--- src/rtl/pi_loop_filter_gs.sv ---
// pi_loop_filter_gs: gear-shifted PI loop filter producing the ADPLL DCO code.
// Define PI_LF_GEAR_EN to add the boosted-gain ACQUIRE phase.
module pi_loop_filter_gs #(
  parameter int ERROR_WIDTH   = 8,
  parameter int DCO_CC_WIDTH  = 5,
  parameter int KP_WIDTH      = 5,
  parameter int KP_FRAC_WIDTH = 4,
  parameter int KI_WIDTH      = 11,
  parameter int KI_FRAC_WIDTH = 10,
  parameter int GEAR_SHIFT    = 2,
  parameter int ACQ_CYCLES    = 64,
  parameter int LOCK_THRESH   = 2,
  parameter int LOCK_COUNT    = 16
) (
  input  logic                           gen_clk_i,
  input  logic                           reset_i,
  input  logic                           enable_i,
  input  logic signed [ERROR_WIDTH-1:0]  error_i,
  input  logic        [KP_WIDTH-1:0]     kp_i,
  input  logic        [KI_WIDTH-1:0]     ki_i,
  output logic        [DCO_CC_WIDTH-1:0] dco_cc_o,
  output logic                           locked_o,
  output logic        [1:0]              state_o
);
  localparam int KW   = (KP_WIDTH > KI_WIDTH) ? KP_WIDTH : KI_WIDTH;
  localparam int AW   = DCO_CC_WIDTH + KI_FRAC_WIDTH + 1;
  localparam int PW   = ERROR_WIDTH + KW + GEAR_SHIFT + 1;
  localparam int XW   = ((PW > AW) ? PW : AW) + 2;
  localparam int CNT  = (ACQ_CYCLES > LOCK_COUNT) ? ACQ_CYCLES : LOCK_COUNT;
  localparam int NW   = $clog2(CNT);
  localparam int MID  = 2 ** (DCO_CC_WIDTH - 1);
  localparam int MAXV = 2 ** DCO_CC_WIDTH - 1;
  localparam int AMAX = 2 ** (DCO_CC_WIDTH - 1 + KI_FRAC_WIDTH);
  localparam int EW1  = ERROR_WIDTH + 1;

  typedef enum logic [1:0] {
`ifdef PI_LF_GEAR_EN
    ST_ACQ = 2'd0,
`endif
    ST_TRK = 2'd1,
    ST_LCK = 2'd2
  } state_t;

`ifdef PI_LF_GEAR_EN
  localparam state_t ST_RST = ST_ACQ;
`else
  localparam state_t ST_RST = ST_TRK;
`endif

  state_t                   state_q, state_d;
  logic [NW-1:0]            lock_q, lock_d;
`ifdef PI_LF_GEAR_EN
  logic [NW-1:0]            acq_q, acq_d;
`endif
  logic signed [AW-1:0]     acc_q, acc_d;
  logic [DCO_CC_WIDTH-1:0]  dco_q, dco_d;

  logic                     gear_on;
  int                       g;
  logic signed [XW-1:0]     e_x, kp_x, ki_x;
  logic signed [XW-1:0]     p_x, d_x, nxt_x, sum_x;
  logic [ERROR_WIDTH:0]     e_abs;
  logic                     e_neg, e_pos, hi, lo;
  logic                     in_lock, far;

`ifdef PI_LF_GEAR_EN
  assign gear_on = (state_q == ST_ACQ);
`else
  assign gear_on = 1'b0;
`endif

  always_comb begin
    g     = gear_on ? GEAR_SHIFT : 0;
    e_x   = XW'(error_i);
    kp_x  = XW'(kp_i);
    ki_x  = XW'(ki_i);
    p_x   = ((e_x * kp_x) <<< g) >>> KP_FRAC_WIDTH;
    d_x   = (e_x * ki_x) <<< g;
    nxt_x = XW'(acc_q) + d_x;
    sum_x = XW'(MID) + p_x + (nxt_x >>> KI_FRAC_WIDTH);
    e_neg = error_i[ERROR_WIDTH-1];
    e_pos = !e_neg && (error_i != '0);
    hi    = sum_x > XW'(MAXV);
    lo    = sum_x < XW'(0);
    if (hi)      dco_d = DCO_CC_WIDTH'(MAXV);
    else if (lo) dco_d = '0;
    else         dco_d = sum_x[DCO_CC_WIDTH-1:0];
    // freeze the integrator while the output is pinned in the error's direction
    if ((hi && e_pos) || (lo && e_neg)) acc_d = acc_q;
    else if (nxt_x > XW'(AMAX))         acc_d = AW'(AMAX);
    else if (nxt_x < XW'(-AMAX))        acc_d = AW'(-AMAX);
    else                                acc_d = nxt_x[AW-1:0];
    e_abs   = e_neg ? -{e_neg, error_i} : {e_neg, error_i};
    in_lock = e_abs <= EW1'(LOCK_THRESH);
    far     = e_abs > EW1'(4 * LOCK_THRESH);
  end

  always_comb begin
    state_d = state_q;
    lock_d  = lock_q;
`ifdef PI_LF_GEAR_EN
    acq_d   = acq_q;
`endif
    unique case (state_q)
`ifdef PI_LF_GEAR_EN
      ST_ACQ: begin
        acq_d = acq_q + NW'(1);
        if (acq_q == NW'(ACQ_CYCLES - 1)) begin
          state_d = ST_TRK;
          lock_d  = '0;
        end
      end
`endif
      ST_TRK: begin
        lock_d = in_lock ? lock_q + NW'(1) : '0;
        if (in_lock && lock_q == NW'(LOCK_COUNT - 1))
          state_d = ST_LCK;
      end
      ST_LCK: begin
        if (far) begin
`ifdef PI_LF_GEAR_EN
          state_d = ST_ACQ;
          acq_d   = '0;
`else
          state_d = ST_TRK;
          lock_d  = '0;
`endif
        end else if (!in_lock) begin
          state_d = ST_TRK;
          lock_d  = '0;
        end
      end
      default: state_d = ST_RST;
    endcase
  end

  always_ff @(posedge gen_clk_i or posedge reset_i) begin
    if (reset_i) begin
      state_q <= ST_RST;
      lock_q  <= '0;
`ifdef PI_LF_GEAR_EN
      acq_q   <= '0;
`endif
      acc_q   <= '0;
      dco_q   <= DCO_CC_WIDTH'(MID);
    end else if (enable_i) begin
      state_q <= state_d;
      lock_q  <= lock_d;
`ifdef PI_LF_GEAR_EN
      acq_q   <= acq_d;
`endif
      acc_q   <= acc_d;
      dco_q   <= dco_d;
    end
  end

  assign dco_cc_o = dco_q;
  assign locked_o = (state_q == ST_LCK);
  assign state_o  = state_q;
endmodule

--- config.mk ---
export PLATFORM = ihp-sg13g2
export DESIGN_NAME = pi_loop_filter_gs
export DESIGN_NICKNAME = d
export VERILOG_FILES = /design/src/rtl/pi_loop_filter_gs.sv
export SDC_FILE = /design/constraint.sdc
export NUM_CORES = 1
export LEC_CHECK = 0
export ABC_CLOCK_PERIOD_IN_PS = 3800
export BUFFER_PORTS_ARGS = -buffer_cell sg13g2_buf_2
export CAP_MARGIN = 20
export CORE_ASPECT_RATIO = 1.75
export CORE_MARGIN = 17
export CORE_UTILIZATION = 50
export CTS_CLUSTER_DIAMETER = 100
export DETAILED_ROUTE_END_ITERATION = 10
export PLACE_DENSITY = 0.78
export REMOVE_ABC_BUFFERS = 1
export SYNTH_ARGS = -nofsm -noshare
export SYNTH_HDL_FRONTEND = slang
export SYNTH_SLANG_ARGS = --single-unit
--- constraint.sdc ---
create_clock -name gen_clk_i -period 3.8 [get_ports gen_clk_i]
set_input_delay 0 -clock gen_clk_i [delete_from_list [all_inputs] [get_ports gen_clk_i]]
set_output_delay 0 -clock gen_clk_i [all_outputs]
set_load 0.02 [all_outputs]
--- ihp-sg13g2_excerpts/config.mk ---
# From ihp-sg13g2/config.mk (excerpt)
# A value set with ?= is a default, which the design's own settings replace.
export DONT_USE_CELLS += \
sg13g2_lgcp_1 \
sg13g2_sighold \
sg13g2_slgcp_1 \
sg13g2_dfrbp_2
export MIN_ROUTING_LAYER    ?= Metal2
export MAX_ROUTING_LAYER    ?= Metal5
--- ihp-sg13g2_excerpts/tech.lef ---
# From ihp-sg13g2/lef/sg13g2_tech.lef (excerpt)
LAYER Metal1
  TYPE ROUTING ;
  DIRECTION HORIZONTAL ;
  PITCH 0.42 ;
  WIDTH 0.16 ;
END Metal1
LAYER Metal2
  TYPE ROUTING ;
  DIRECTION VERTICAL ;
  PITCH 0.48 ;
  WIDTH 0.20 ;
END Metal2
LAYER Metal3
  TYPE ROUTING ;
  DIRECTION HORIZONTAL ;
  PITCH 0.42 ;
  WIDTH 0.20 ;
END Metal3
LAYER Metal4
  TYPE ROUTING ;
  DIRECTION VERTICAL ;
  PITCH 0.48 ;
  WIDTH 0.20 ;
END Metal4
LAYER Metal5
  TYPE ROUTING ;
  DIRECTION HORIZONTAL ;
  PITCH 0.42 ;
  WIDTH 0.20 ;
END Metal5
# From ihp-sg13g2/lef/sg13g2_stdcell.lef (excerpt)
SITE CoreSite
  CLASS CORE ;
  SIZE 0.48 BY 3.78 ;
END CoreSite
--- ihp-sg13g2_excerpts/setRC.tcl ---
# From ihp-sg13g2/setRC.tcl (excerpt)
# Resistance in kohm and capacitance in pF, per um of wire. Final timing uses extracted values instead.
set_layer_rc -layer Metal2 -resistance 2.53519E-03 -capacitance 1.69121E-04
set_layer_rc -layer Metal3 -resistance 1.54329E-03 -capacitance 1.82832E-04
set_layer_rc -layer Metal4 -resistance 6.31424E-04 -capacitance 1.66454E-04
set_layer_rc -layer Metal5 -resistance 6.84051E-04 -capacitance 8.57431E-05
set_wire_rc -signal -resistance 2.07259E-03 -capacitance 1.73072E-04
set_wire_rc -clock -resistance 2.48603E-03 -capacitance 1.44812E-04
--- ihp-sg13g2_excerpts/cells.lib ---
/* An excerpt, not the whole library; the values are those that the flow read. It holds, for a
   selection of cell families, the type with the most instances after synthesis (run 1). It also
   covers part of the worst setup path after synthesis (run 1). Some of that path's arcs have their
   delay table, in full. Where several tables fit an arc's edges, the slowest sets its delay; tables
   that set no delay on this path are left out. Other cells, attributes and tables are omitted. */
/* ihp-sg13g2/lib/sg13g2_stdcell_typ_1p20V_25C.lib */
library (sg13g2_stdcell_typ_1p20V_25C) {
  delay_model : table_lookup;
  capacitive_load_unit (1,pf);
  leakage_power_unit : "1pW";
  time_unit : "1ns";
  voltage_unit : "1V";
  nom_temperature : 25;
  nom_voltage : 1.2;
  operating_conditions (sg13g2_stdcell_typ_1p20V_25C) {
    process : 1;
    temperature : 25;
    voltage : 1.2;
  }
  lu_table_template (TIMING_DELAY_7x7ds1) {
    variable_1 : input_net_transition;
    variable_2 : total_output_net_capacitance;
  }
  cell (sg13g2_buf_16) {
    area : 45.36;
    pin (X) {
      direction : "output";
      function : "A";
      max_capacitance : 4.8;
      timing () {
        related_pin : "A";
        timing_sense : positive_unate;
        timing_type : combinational;
        cell_rise (TIMING_DELAY_7x7ds1) {
          index_1 ("0.0186, 0.0966, 0.174, 0.3294, 0.6408, 1.263, 2.5074");
          index_2 ("0.001, 0.3744, 0.624, 1.0368, 1.728, 2.88, 4.8");
          values ( \
            "0.0559696, 0.129942, 0.174003, 0.246122, 0.366899, 0.567565, 0.901839", \
            "0.09361, 0.168776, 0.212744, 0.284899, 0.405533, 0.606663, 0.940961", \
            "0.118026, 0.195208, 0.238981, 0.311206, 0.431669, 0.632459, 0.966917", \
            "0.153532, 0.234971, 0.278392, 0.350112, 0.470125, 0.670778, 1.00496", \
            "0.20233, 0.294003, 0.336776, 0.408536, 0.527923, 0.72739, 1.06152", \
            "0.267844, 0.375442, 0.419163, 0.490642, 0.60992, 0.808407, 1.14129", \
            "0.357741, 0.487835, 0.534002, 0.609052, 0.728364, 0.926306, 1.25873" \
          );
        }
      }
    }
    pin (A) {
      direction : "input";
      capacitance : 0.0170499;
    }
  }
  cell (sg13g2_mux2_1) {
    area : 18.144;
    pin (X) {
      direction : "output";
      function : "(!S*A0)+(S*A1)";
      max_capacitance : 0.3;
      timing () {
        related_pin : "S";
        timing_sense : negative_unate;
        timing_type : combinational;
        when : "(A0 * !A1)";
        cell_fall (TIMING_DELAY_7x7ds1) {
          index_1 ("0.0186, 0.0966, 0.174, 0.3294, 0.6408, 1.263, 2.5074");
          index_2 ("0.001, 0.0234, 0.039, 0.0648, 0.108, 0.18, 0.3");
          values ( \
            "0.138607, 0.204684, 0.240811, 0.299048, 0.395457, 0.555442, 0.821987", \
            "0.171992, 0.237997, 0.274246, 0.332492, 0.428918, 0.58914, 0.855724", \
            "0.193266, 0.259153, 0.295551, 0.353757, 0.450214, 0.610351, 0.876965", \
            "0.223782, 0.289763, 0.326061, 0.384371, 0.480781, 0.640974, 0.90745", \
            "0.268417, 0.334422, 0.370815, 0.429111, 0.525507, 0.685743, 0.952196", \
            "0.330238, 0.396961, 0.433315, 0.491585, 0.588106, 0.748273, 1.01484", \
            "0.412935, 0.481315, 0.517845, 0.576458, 0.672935, 0.833431, 1.0999" \
          );
        }
      }
    }
    pin (A0) {
      direction : "input";
      capacitance : 0.00278055;
    }
    pin (A1) {
      direction : "input";
      capacitance : 0.00288461;
    }
    pin (S) {
      direction : "input";
      capacitance : 0.00505031;
    }
  }
  cell (sg13g2_nand2_1) {
    area : 7.2576;
    cell_leakage_power : 81.2456;
    pin (Y) {
      direction : "output";
      function : "!(A*B)";
      max_capacitance : 0.3;
    }
    pin (A) {
      direction : "input";
      capacitance : 0.00288593;
    }
    pin (B) {
      direction : "input";
      capacitance : 0.00297812;
    }
  }
  cell (sg13g2_nor2_1) {
    area : 7.2576;
    cell_leakage_power : 82.9235;
    pin (Y) {
      direction : "output";
      function : "!(A+B)";
      max_capacitance : 0.3;
    }
    pin (A) {
      direction : "input";
      capacitance : 0.00304068;
    }
    pin (B) {
      direction : "input";
      capacitance : 0.00291906;
    }
  }
  cell (sg13g2_o21ai_1) {
    area : 9.072;
    cell_leakage_power : 126.64;
    pin (Y) {
      direction : "output";
      function : "!((A1+A2)*B1)";
      max_capacitance : 0.3;
      timing () {
        related_pin : "A1";
        timing_sense : negative_unate;
        timing_type : combinational;
        cell_fall (TIMING_DELAY_7x7ds1) {
          index_1 ("0.0186, 0.0966, 0.174, 0.3294, 0.6408, 1.263, 2.5074");
          index_2 ("0.001, 0.0234, 0.039, 0.0648, 0.108, 0.18, 0.3");
          values ( \
            "0.0463427, 0.141384, 0.206096, 0.312835, 0.491527, 0.788969, 1.28459", \
            "0.0732122, 0.176555, 0.241735, 0.348663, 0.527427, 0.824863, 1.32033", \
            "0.089886, 0.206298, 0.274053, 0.382101, 0.560917, 0.858647, 1.35448", \
            "0.11147, 0.254549, 0.329951, 0.444608, 0.626838, 0.925009, 1.42063", \
            "0.137592, 0.328458, 0.419869, 0.550991, 0.749079, 1.05726, 1.55546", \
            "0.166737, 0.433131, 0.552685, 0.716619, 0.949946, 1.29328, 1.81636", \
            "0.199399, 0.565233, 0.732938, 0.954609, 1.25187, 1.66783, 2.264" \
          );
        }
      }
    }
    pin (A1) {
      direction : "input";
      capacitance : 0.00337155;
    }
    pin (A2) {
      direction : "input";
      capacitance : 0.0033406;
    }
    pin (B1) {
      direction : "input";
      capacitance : 0.00320963;
    }
  }
  cell (sg13g2_xnor2_1) {
    area : 14.5152;
    cell_leakage_power : 194.767;
    pin (Y) {
      direction : "output";
      function : "!(A^B)";
      max_capacitance : 0.3;
    }
    pin (A) {
      direction : "input";
      capacitance : 0.00562179;
    }
    pin (B) {
      direction : "input";
      capacitance : 0.00508831;
    }
  }
}
The excerpt's cells in the synthesized netlist (run 1)

Cells by type:

| library cell                  | number | area of all instances (sq um) |
|---|---|---|
| nand2_1                       | 192    | 1393.5 |
| xnor2_1                       | 172    | 2496.6 |
| o21ai_1                       | 128    | 1161.2 |
| nor2_1                        | 98     | 711.2 |
| mux2_1                        | 33     | 598.8 |
| buf_16                        | 3      | 136.1 |
| types not in the excerpt (33) | 848    | 10343.9 |
| all cells                     | 1474   | 16841.3 |

Slew, load and delay along the worst setup path after synthesis (run 1)

Ideal clock, no wire load.

Path type: input to register
Arrival at the input port: 0.0000 ns

Arcs:

| library cell      | arc     | edges        | slew at the input (ns) | load (pF) | arc delay (ns) | arrival at the output (ns) |
|---|---|---|---|---|---|---|
| buf_4             | A to X  | rise to rise | 0.0000                 | 0.0204    | 0.0767         | 0.0767 |
| and2_1            | A to X  | rise to rise | 0.0369                 | 0.0023    | 0.0778         | 0.1545 |
| buf_1             | A to X  | rise to rise | 0.0244                 | 0.0093    | 0.0764         | 0.2309 |
| a22oi_1           | B1 to Y | rise to fall | 0.0478                 | 0.0022    | 0.0544         | 0.2853 |
| or2_1             | B to X  | fall to fall | 0.0551                 | 0.0026    | 0.1056         | 0.3908 |
| buf_2             | A to X  | fall to fall | 0.0274                 | 0.0118    | 0.0797         | 0.4705 |
| xor2_1            | A to X  | fall to fall | 0.0316                 | 0.0051    | 0.1037         | 0.5742 |
| xnor2_1           | B to Y  | fall to fall | 0.0684                 | 0.0087    | 0.1244         | 0.6986 |
| or3_2             | A to X  | fall to fall | 0.0774                 | 0.0084    | 0.2024         | 0.9011 |
| buf_8             | A to X  | fall to fall | 0.0494                 | 0.0139    | 0.0823         | 0.9834 |
| a21o_2            | A1 to X | fall to fall | 0.0219                 | 0.0084    | 0.1298         | 1.1132 |
| buf_8             | A to X  | fall to fall | 0.0391                 | 0.0144    | 0.0776         | 1.1908 |
| [... 11 more ...] | n/a     | n/a          | n/a                    | n/a       | n/a            | n/a |
| o21ai_1           | A1 to Y | rise to fall | 0.1499                 | 0.0036    | 0.0974         | 2.7881 |
| buf_4             | A to X  | fall to fall | 0.0555                 | 0.0173    | 0.0915         | 2.8796 |
| or3_1             | B to X  | fall to fall | 0.0294                 | 0.0028    | 0.1382         | 3.0178 |
| mux2_1            | A1 to X | fall to fall | 0.0339                 | 0.0030    | 0.1098         | 3.1276 |
| a221oi_1          | A2 to Y | fall to rise | 0.0354                 | 0.0039    | 0.1507         | 3.2783 |
| buf_4             | A to X  | rise to rise | 0.1182                 | 0.0196    | 0.1363         | 3.4146 |
| or4_1             | B to X  | rise to rise | 0.0408                 | 0.0027    | 0.0836         | 3.4982 |
| buf_2             | A to X  | rise to rise | 0.0261                 | 0.0085    | 0.0712         | 3.5694 |
| and2_2            | A to X  | rise to rise | 0.0298                 | 0.0087    | 0.1004         | 3.6698 |
| buf_8             | A to X  | rise to rise | 0.0373                 | 0.0479    | 0.0834         | 3.7532 |
| buf_16            | A to X  | rise to rise | 0.0378                 | 0.0462    | 0.0742         | 3.8274 |
| mux2_1            | S to X  | rise to fall | 0.0263                 | 0.0014    | 0.1432         | 3.9706 |

Arrival time: 3.9706 ns
Data required time: 3.6779 ns
Path slack: -0.2926 ns

==> impl_metrics.tcl, run 1 <==
set metrics [dict create \
    design_area_sq_um 20500 \
    crit_buf_inv 7 \
    route.detailed.drc 0 \
    drtIter0Drc 950 \
    synthXorXnorAreaFrac 0.205 \
    end_kind "flop" \
    place.detailed.hpwl_microns 33500 \
    synthMuxAreaShare 0.0356 \
    timing.final.ws_setup_ns -0.399 \
    register_area_sq_um 1430 \
    hp-class "in -> async" \
    coreArea_sq_um 32900 \
    ctsRootBufferMaster "buf_8" \
    antenna_cells 0 \
    grt_pass1_wl_microns 62500 \
    total_power_uw 7580 \
    path_delay_family "compound AO/OA/AOI/OAI gates" \
    crit_path_start_kind "primary input" \
    finalCritPeriodShare 1.10 \
    hold_violations 0 \
    die_y_microns 277 \
    wire_per_inst_microns 20.1 \
    ant_nets 0 \
    die_w_microns 173 \
    io_pins 35 \
    required_ns 3.85 \
    synth_warnings 1 \
    status "finished, violations left" \
    grt_setup_unrepaired "yes" \
    synth.avg_cell_area_sq_um 11.4 \
    gp_congestion 0.504 \
    ys_types 39 \
    period_needed_ns 4.20 \
    cp_slowest_cell "xor2_1" \
    yosys.area_share.simple 0.326 \
    synthFlopType "dfrbpq_1" \
    dpl_cell_area_sq_um 19800 \
    ir_drop_mv 20.4 \
    worstPathArrival_ns 4.24 \
    seq_area_frac_synth 0.0844 \
    cts_max_path_buffers 2 \
    cpPeakStageDelay_ns 0.24 \
    wirelength_microns 39800 \
    synth-seq-cells 29 \
    drv_fanout 0 \
    rows 63 \
    crit_path_max_fanout 8 \
    cts_tree "done" \
    via_count 12000 \
    final_nets 2009 \
    synthCells 1474 \
    synth_compound_area_frac 0.202 \
    leakage_uw 0.904 \
    multiInputGateArea_sq_um 13000 \
    grt_use_total 0.108 \
    grt_max_degree 9 \
    drive_gt1_frac 0.0933 \
    area_growth_pct 21.9 \
    clock_sinks 29 \
    cts_buffers 9 \
    io_buffers 34 \
    fmax_ghz 0.238 \
    reg2regPathDepth 27 \
    die_area_sq_um 47800 \
    fillers 1775 \
    clk-insertion-delay-late_ns 0.17 \
    drt_first_pass_iters 5 \
    clock-skew-final_ns 0.00476 \
    p_per_area_nw_per_um2 369 \
    taps 0 \
    gr-total-overflow 0 \
    clk_pin_slew_ns 0.02 \
    grt_pass1_vias 10500 \
    path_depth 29 \
    drv_slew 0 \
    htreeDepth 3 \
    max_cap_violations 0 \
    finalSetupViolations 21 \
    worstSetupPathType "in -> reg" \
    antenna_found_initial 0 \
    violations "setup timing" \
    initial_utilization 0.512 \
    slew_headroom 0.842 \
    via_per_inst 6.06 \
    synth_area_sq_um 16800 \
    synth_comb_area_leader "simple AND/OR/NAND/NOR gates" \
    worst-slew-pin-transition_ns 0.395 \
]
[registers in the layout, indices dropped and copies added, names as in the netlist]
signal / cells
acc_q: 16
dco_cc_o: 5
lock_q: 6
state_o: 2
[layout make-up]
| cell class | count | area share |
|---|---|---|
| multi-input combinational | 1219 | 0.635 |
| clock buffer | 9 | 0.0103 |
| timing repair buffer | 686 | 0.275 |
| inverter | 37 | 0.00981 |
| sequential | 29 | 0.0695 |
| clock inverter | 3 | 0.000795 |
[synthesized netlist by cell type, drive strengths merged (37+ instances only)]
cell / count / area, sq um
a22oi: 47 / 510
a21o: 39 / 497
nand2: 196 / 1440
nand4: 38 / 414
buf: 189 / 2280
nor2: 102 / 755
and2: 54 / 492
xnor2: 172 / 2500
a21oi: 81 / 767
o21ai: 128 / 1160
inv: 37 / 201
nand3: 51 / 463
xor2: 66 / 958
[power breakdown]
| group | total (uW) | internal, uW | switching [uW] |
|---|---|---|---|
| sequential | 577 | 534 | 43.3 |
| combinational | 6740 | 3150 | 3580 |
| clock | 271 | 176 | 94.4 |
| total | 7580 | 3860 | 3720 |
[stage by stage]
step | util | TNS (ns) | hold WS [ns] | instances | setup WS (ns)
final | 0.624 | -6.88 | 0.128 | 1983 | -0.399
after global routing | 0.624 | -11.36 | 0.136 | 1983 | -0.609
after CTS | 0.614 | -2.41 | 0.124 | 1953 | -0.186
after detailed placement | 0.602 | -8.28 | 0.262 | 1924 | -0.452
after global placement | 0.602 | -5.19 | 0.261 | 1924 | -0.297
after floorplan | - | -5.72 | 0.0738 | 1285 | -0.361
[cell families (layout without fill, tap and decap cells)]
kind of cell / count (synthesis) / count (layout)
DFF: 29 / 29
muxes: 33 / 33
AOI/OAI and AO/OA: 327 / 327
buffers and inverters: 226 / 735
xor gates and xnor gates: 238 / 238
and+or+nand+nor: 621 / 621
[worst reg2reg max path, stage by stage (launching register included)]
cell and delay, ns:
dfrbpq_2 0.19, and3_1 0.12, xnor2_1 0.13, xor2_1 0.17, a21oi_1 0.06, a22oi_1 0.13, xnor2_1 0.18, buf_1 0.13
nor2_1 0.04, o21ai_1 0.15, xor2_1 0.25, xor2_1 0.16, buf_2 0.12, a221oi_1 0.16, buf_4 0.17, nor2_2 0.06
buf_2 0.11, o21ai_1 0.05, nand4_1 0.14, a221oi_1 0.24, o21ai_1 0.20, or3_1 0.19, mux2_1 0.12, a221oi_1 0.18
or4_1 0.16, and2_2 0.15, buf_8 0.11, mux2_1 0.17
[path summary, 6_finish.rpt]
kind	to	slack [ns]	from
max	acc_q[7]	-0.40	error_i[3]
min	acc_q[2]	0.13	reset_i
max reg2reg	acc_q[7]	-0.36	acc_q[11]
min reg2reg	dco_cc_o[4]	0.30	dco_cc_o[4]
max in group asynchronous	acc_q[13]	2.92	reset_i
min in group gen_clk_i	state_o[1]	0.15	enable_i
[layout by cell type, fill, tap and decap left out, types with 51 or more instances in the layout]
| cell | n |
|---|---|
| a21oi_1 | 73 |
| and2_1 | 52 |
| buf_1 | 556 |
| buf_2 | 96 |
| nand2_1 | 189 |
| nand3_1 | 51 |
| nor2_1 | 96 |
| o21ai_1 | 128 |
| xnor2_1 | 172 |
| xor2_1 | 66 |
[layer usage]
metal   routed length (microns)  track usage  vias to the layer above
Metal1                        -            -                     6026
Metal5                       52            0                        -
Metal4                     5940       0.0219                       10
Metal3                    12700        0.124                      803
Metal2                    21200        0.306                     5177
[what timing repair did]
action                                  in CTS  in global routing
gates resized for setup                     12                 23
setup buffers                               17                 30
cloned                                       0                  0
endpoints found under the setup margin      21                 21
hold buffers                                 0                  0
pin swaps                                   31                 59
Note: power is estimated with default switching activity, not from simulation.
==> inputs of run 2 (changes only) <==
CELL_PAD_IN_SITES_DETAIL_PLACEMENT = 1   (was unset)
CELL_PAD_IN_SITES_GLOBAL_PLACEMENT = 2   (was unset)
CORE_UTILIZATION = 37   (was 50)
PLACE_DENSITY = 0.91   (was 0.78)
==> impl_metrics.tcl, run 2 (synthesis gave the netlist of run 1 again) <==
set metrics [dict create \
    status "finished, violations left" \
    violations "setup timing" \
    period_needed_ns 4.77 \
    wire_per_inst_microns 31.7 \
    coreArea_sq_um 45000 \
    cp_slowest_cell "xnor2_1" \
    cts_buffers 9 \
    final_nets 2069 \
    place.detailed.hpwl_microns 42400 \
    worstPathArrival_ns 4.80 \
    hp-class "in -> reg" \
    finalCritPeriodShare 1.26 \
    grt_use_total 0.120 \
    rows 74 \
    clk_pin_slew_ns 0.03 \
    mostFrequentLayoutCell "buf_1" \
    die_area_sq_um 61800 \
    antenna_found_initial 0 \
    dpl_cell_area_sq_um 20000 \
    crit_path_start_kind "flop" \
    path_delay_family "XOR/XNOR gates" \
    initial_utilization 0.374 \
    reg2regPathDepth 29 \
    crit_path_max_fanout 6 \
    drive_gt1_frac 0.117 \
    grt_pass1_vias 12100 \
    drtIter0Drc 1374 \
    die_w_microns 195 \
    holdPathEnd "dco_cc_o[4]" \
    area_growth_pct 27.7 \
    ctsRootBufferMaster "buf_16" \
    largest_register_ffs 16 \
    design_area_sq_um 21500 \
    max_cap_violations 0 \
    end_kind "flop" \
    htreeDepth 3 \
    r2r_setup_slack_ns -0.97 \
    mostFrequentLayoutCells "buf_1 (582), nand2_1 (185), xnor2_1 (172), o21ai_1 (128), buf_2 (116)" \
    worstSetupPathType "reg -> reg" \
    timing.final.ws_setup_ns -0.971 \
    post-route-util 0.478 \
    worst-slew-pin-transition_ns 0.439 \
    required_ns 3.83 \
    whs_path_depth 2 \
    fmax_ghz 0.210 \
    r2r_start "acc_q[11]" \
    min_from "enable_i" \
    hold_violations 0 \
    io_buffers 34 \
    route.detailed.drc 0 \
    gr-total-overflow 0 \
    drv_fanout 0 \
    ant_nets 0 \
    die_y_microns 316 \
    drt_first_pass_iters 5 \
    antenna_cells 0 \
    clock_sinks 29 \
    slew_headroom 0.825 \
    grt_max_degree 9 \
    drv_slew 0 \
    cts_max_path_buffers 2 \
    finalSetupViolations 21 \
    io_pins 35 \
    clock-skew-final_ns 0.00475 \
    crit_buf_inv 6 \
    regMostFlops "acc_q" \
    wirelength_microns 64700 \
    gp_congestion 0.484 \
    r2r_end "acc_q[10]" \
    hold_buffers 0 \
    taps 0 \
    grt_setup_unrepaired "yes" \
    pre_cts_ws_ns -0.667 \
    cpPeakStageDelay_ns 0.20 \
    via_per_inst 6.89 \
    cts_tree "done" \
    clk-insertion-delay-late_ns 0.17 \
    timing.critical_path.mode_cell "xnor2_1" \
    grt_pass1_wl_microns 86400 \
    via_count 14100 \
]
## run 2: changes by cell type in the layout (fill, tap and decap cells not counted), moves of 7 or more
cell | before | now
buf_1 | 556 | 582
buf_2 | 96 | 116
a21oi_1 | 73 | 63
a21oi_2 | 8 | 18
buf_16 | 0 | 10
buf_4 | 7 | 14
## run 2: final cells by class
cell class	instances	area, sq um
Fill cell	3663	23500
Multi-Input combinational cell	1219	13100
Clock buffer	9	408
Sequential cell	29	1420
Timing Repair Buffer	746	6300
Inverter	37	209
Clock inverter	3	16.3
## run 2: how the worst max path moves through the flow
| stage | start | endpoint | cells past startpoint |
|---|---|---|---|
| final | acc_q[11] | acc_q[10] | 29 |
| after global routing | ki_i[4] | acc_q[10] | 32 |
| after CTS | acc_q[11] | acc_q[7] | 27 |
| after detailed placement | error_i[5] | acc_q[3] | 32 |
| after global placement | error_i[5] | acc_q[3] | 28 |
| after floorplan | acc_q[11] | acc_q[4] | 23 |
## run 2: routing by layer
layer / global-route usage / vias to the layer above / wire length [microns]
Metal5: 0 / - / 99
Metal1: - / 6146 / -
Metal3: 0.117 / 1251 / 18900
Metal2: 0.367 / 6668 / 33400
Metal4: 0.0353 / 17 / 12200
## run 2: worst register-to-register path, delay by kind of cell, from the launching register on
kind            cells  stage delay (ns)
simple gates        7             0.86
flops               1             0.19
compound gates      7             1.07
xor+xnor            6             1.11
mux                 3             0.57
buf+inv             6             0.83
## run 2: metrics by stage
step / instances / TNS [ns] / hold WS [ns]
6_report: 2043 / -18.23 / 0.0641
5_1_grt: 2043 / -22.36 / 0.0558
2_1_floorplan: 1285 / -5.72 / 0.0738
3_3_place_gp: 1942 / -6.40 / 0.206
3_5_place_dp: 1942 / -13.11 / 0.213
4_1_cts: 1990 / -6.42 / 0.0324
## run 2: what timing repair did
item | 4_1_cts | 5_1_grt
setup buffers | 55 | 57
resized for setup | 38 | 54
pin swaps | 51 | 85
endpoints found under the setup margin | 21 | 21
Power of run 2 is left out: the tool's default activity adds up to more than one toggle a clock period on the data nets, which glitch-free logic cannot reach.
==> inputs of run 3 (changes only) <==
PLACE_DENSITY = 0.85   (was 0.91)
==> impl_metrics.tcl, run 3 (synthesis gave the netlist of run 1 again) <==
set metrics [dict create \
    timing.final.ws_setup_ns -0.560 \
    initial_utilization 0.374 \
    gr-total-overflow 0 \
    end_kind "flop" \
    status "finished, violations left" \
    drv_slew 0 \
    crit_path_start_kind "flop" \
    via_count 12900 \
    clock_sinks 29 \
    fmax_ghz 0.229 \
    grt_pass1_vias 11800 \
    io_buffers 34 \
    drive_gt1_frac 0.117 \
    cp_slowest_cell "a221oi_1" \
    drtIter0Drc 988 \
    drv_fanout 0 \
    slew_headroom 0.856 \
    die_y_microns 316 \
    io_pins 35 \
    die_w_microns 195 \
    worstPathArrival_ns 4.40 \
    via_per_inst 6.26 \
    wire_per_inst_microns 25.9 \
    worst-slew-pin-transition_ns 0.361 \
    grt_pass1_wl_microns 79400 \
    ant_nets 0 \
    worstSetupPathType "reg -> reg" \
    wl_metal4_microns 5790 \
    r2r_setup_slack_ns -0.56 \
    metal3WireLength_microns 16000 \
    drt_first_pass_iters 5 \
    post-route-util 0.479 \
    area_growth_pct 27.9 \
    grt_setup_unrepaired "yes" \
    hold_buffers 0 \
    htreeDepth 3 \
    clock-skew-final_ns 0.00272 \
    grt_max_degree 9 \
    cts_tree "done" \
    ctsRootBufferMaster "buf_16" \
    required_ns 3.84 \
    clk-insertion-delay-late_ns 0.16 \
    cpPeakStageDelay_ns 0.25 \
    max_cap_violations 0 \
    largest_register_ffs 16 \
    taps 0 \
    cts_max_path_buffers 2 \
    coreArea_sq_um 45000 \
    hp-class "in -> reg" \
    regMostFlops "acc_q" \
    clk_pin_slew_ns 0.02 \
    violations "setup timing" \
    cts_buffers 9 \
    gp_congestion 0.461 \
    wirelength_microns 53100 \
    period_needed_ns 4.36 \
    crit_path_max_fanout 8 \
    route.detailed.drc 0 \
    finalSetupViolations 21 \
    rows 74 \
    antenna_found_initial 0 \
    antenna_cells 0 \
    hold_violations 0 \
    place.detailed.hpwl_microns 40200 \
    mostFrequentLayoutCells "buf_1 (587), nand2_1 (188), xnor2_1 (172), o21ai_1 (128), buf_2 (116)" \
    final_nets 2078 \
    finalCritPeriodShare 1.15 \
    wl_metal2_microns 31300 \
    die_area_sq_um 61800 \
    mostFrequentLayoutCell "buf_1" \
    grt_use_total 0.107 \
]
## run 3: metal layers
metal	part of all wire	up-vias	global-route usage
Metal1	-	6168	-
Metal2	0.59	5946	0.340
Metal3	0.30	738	0.112
Metal4	0.11	0	0.00873
Metal5	0	-	0
## run 3: through the flow
stage / setup TNS [ns] / instance area (sq um) / instances / hold WS, ns / setup WS [ns]
2_1_floorplan: -5.72 / 14600 / 1285 / 0.0738 / -0.361
3_3_place_gp: -6.87 / 19900 / 1923 / 0.262 / -0.379
6_report: -10.31 / 21500 / 2052 / 0.150 / -0.560
5_1_grt: -14.97 / 21500 / 2052 / 0.160 / -0.795
4_1_cts: -2.54 / 21200 / 2021 / 0.148 / -0.170
3_5_place_dp: -11.27 / 19900 / 1923 / 0.265 / -0.592
## run 3: final cells by class
cell class                      count  area (sq um)
Timing Repair Buffer              755          6360
Sequential cell                    29          1420
Clock buffer                        9           408
Multi-Input combinational cell   1219         13100
Inverter                           37           205
Fill cell                        3686         23400
Clock inverter                      3          16.3
## run 3: worst max-delay path: cells and delay by family, from the launching register on
family,cells,cell delay (ns)
and+or+nand+nor,6,0.68
xor gates and xnor gates,4,0.56
muxes,2,0.32
DFF,1,0.19
buffers and inverters,9,0.97
AOI/OAI and AO/OA,10,1.49
## run 3: path summary, 6_finish.rpt
kind,startpoint,end,depth (start not counted)
max in group asynchronous,reset_i,dco_cc_o[3],4
max reg2reg,acc_q[6],acc_q[5],31
min,enable_i,state_o[1],4
min in group asynchronous,reset_i,acc_q[0],2
max,acc_q[6],acc_q[5],31
min reg2reg,dco_cc_o[4],dco_cc_o[4],2
## run 3: repair_timing
action                                  in CTS  in global routing
pin swaps                                   73                 47
gates resized for setup                     46                 34
setup buffers                               93                 38
endpoints found under the setup margin      21                 21
Power of run 3 is left out for the same reason.
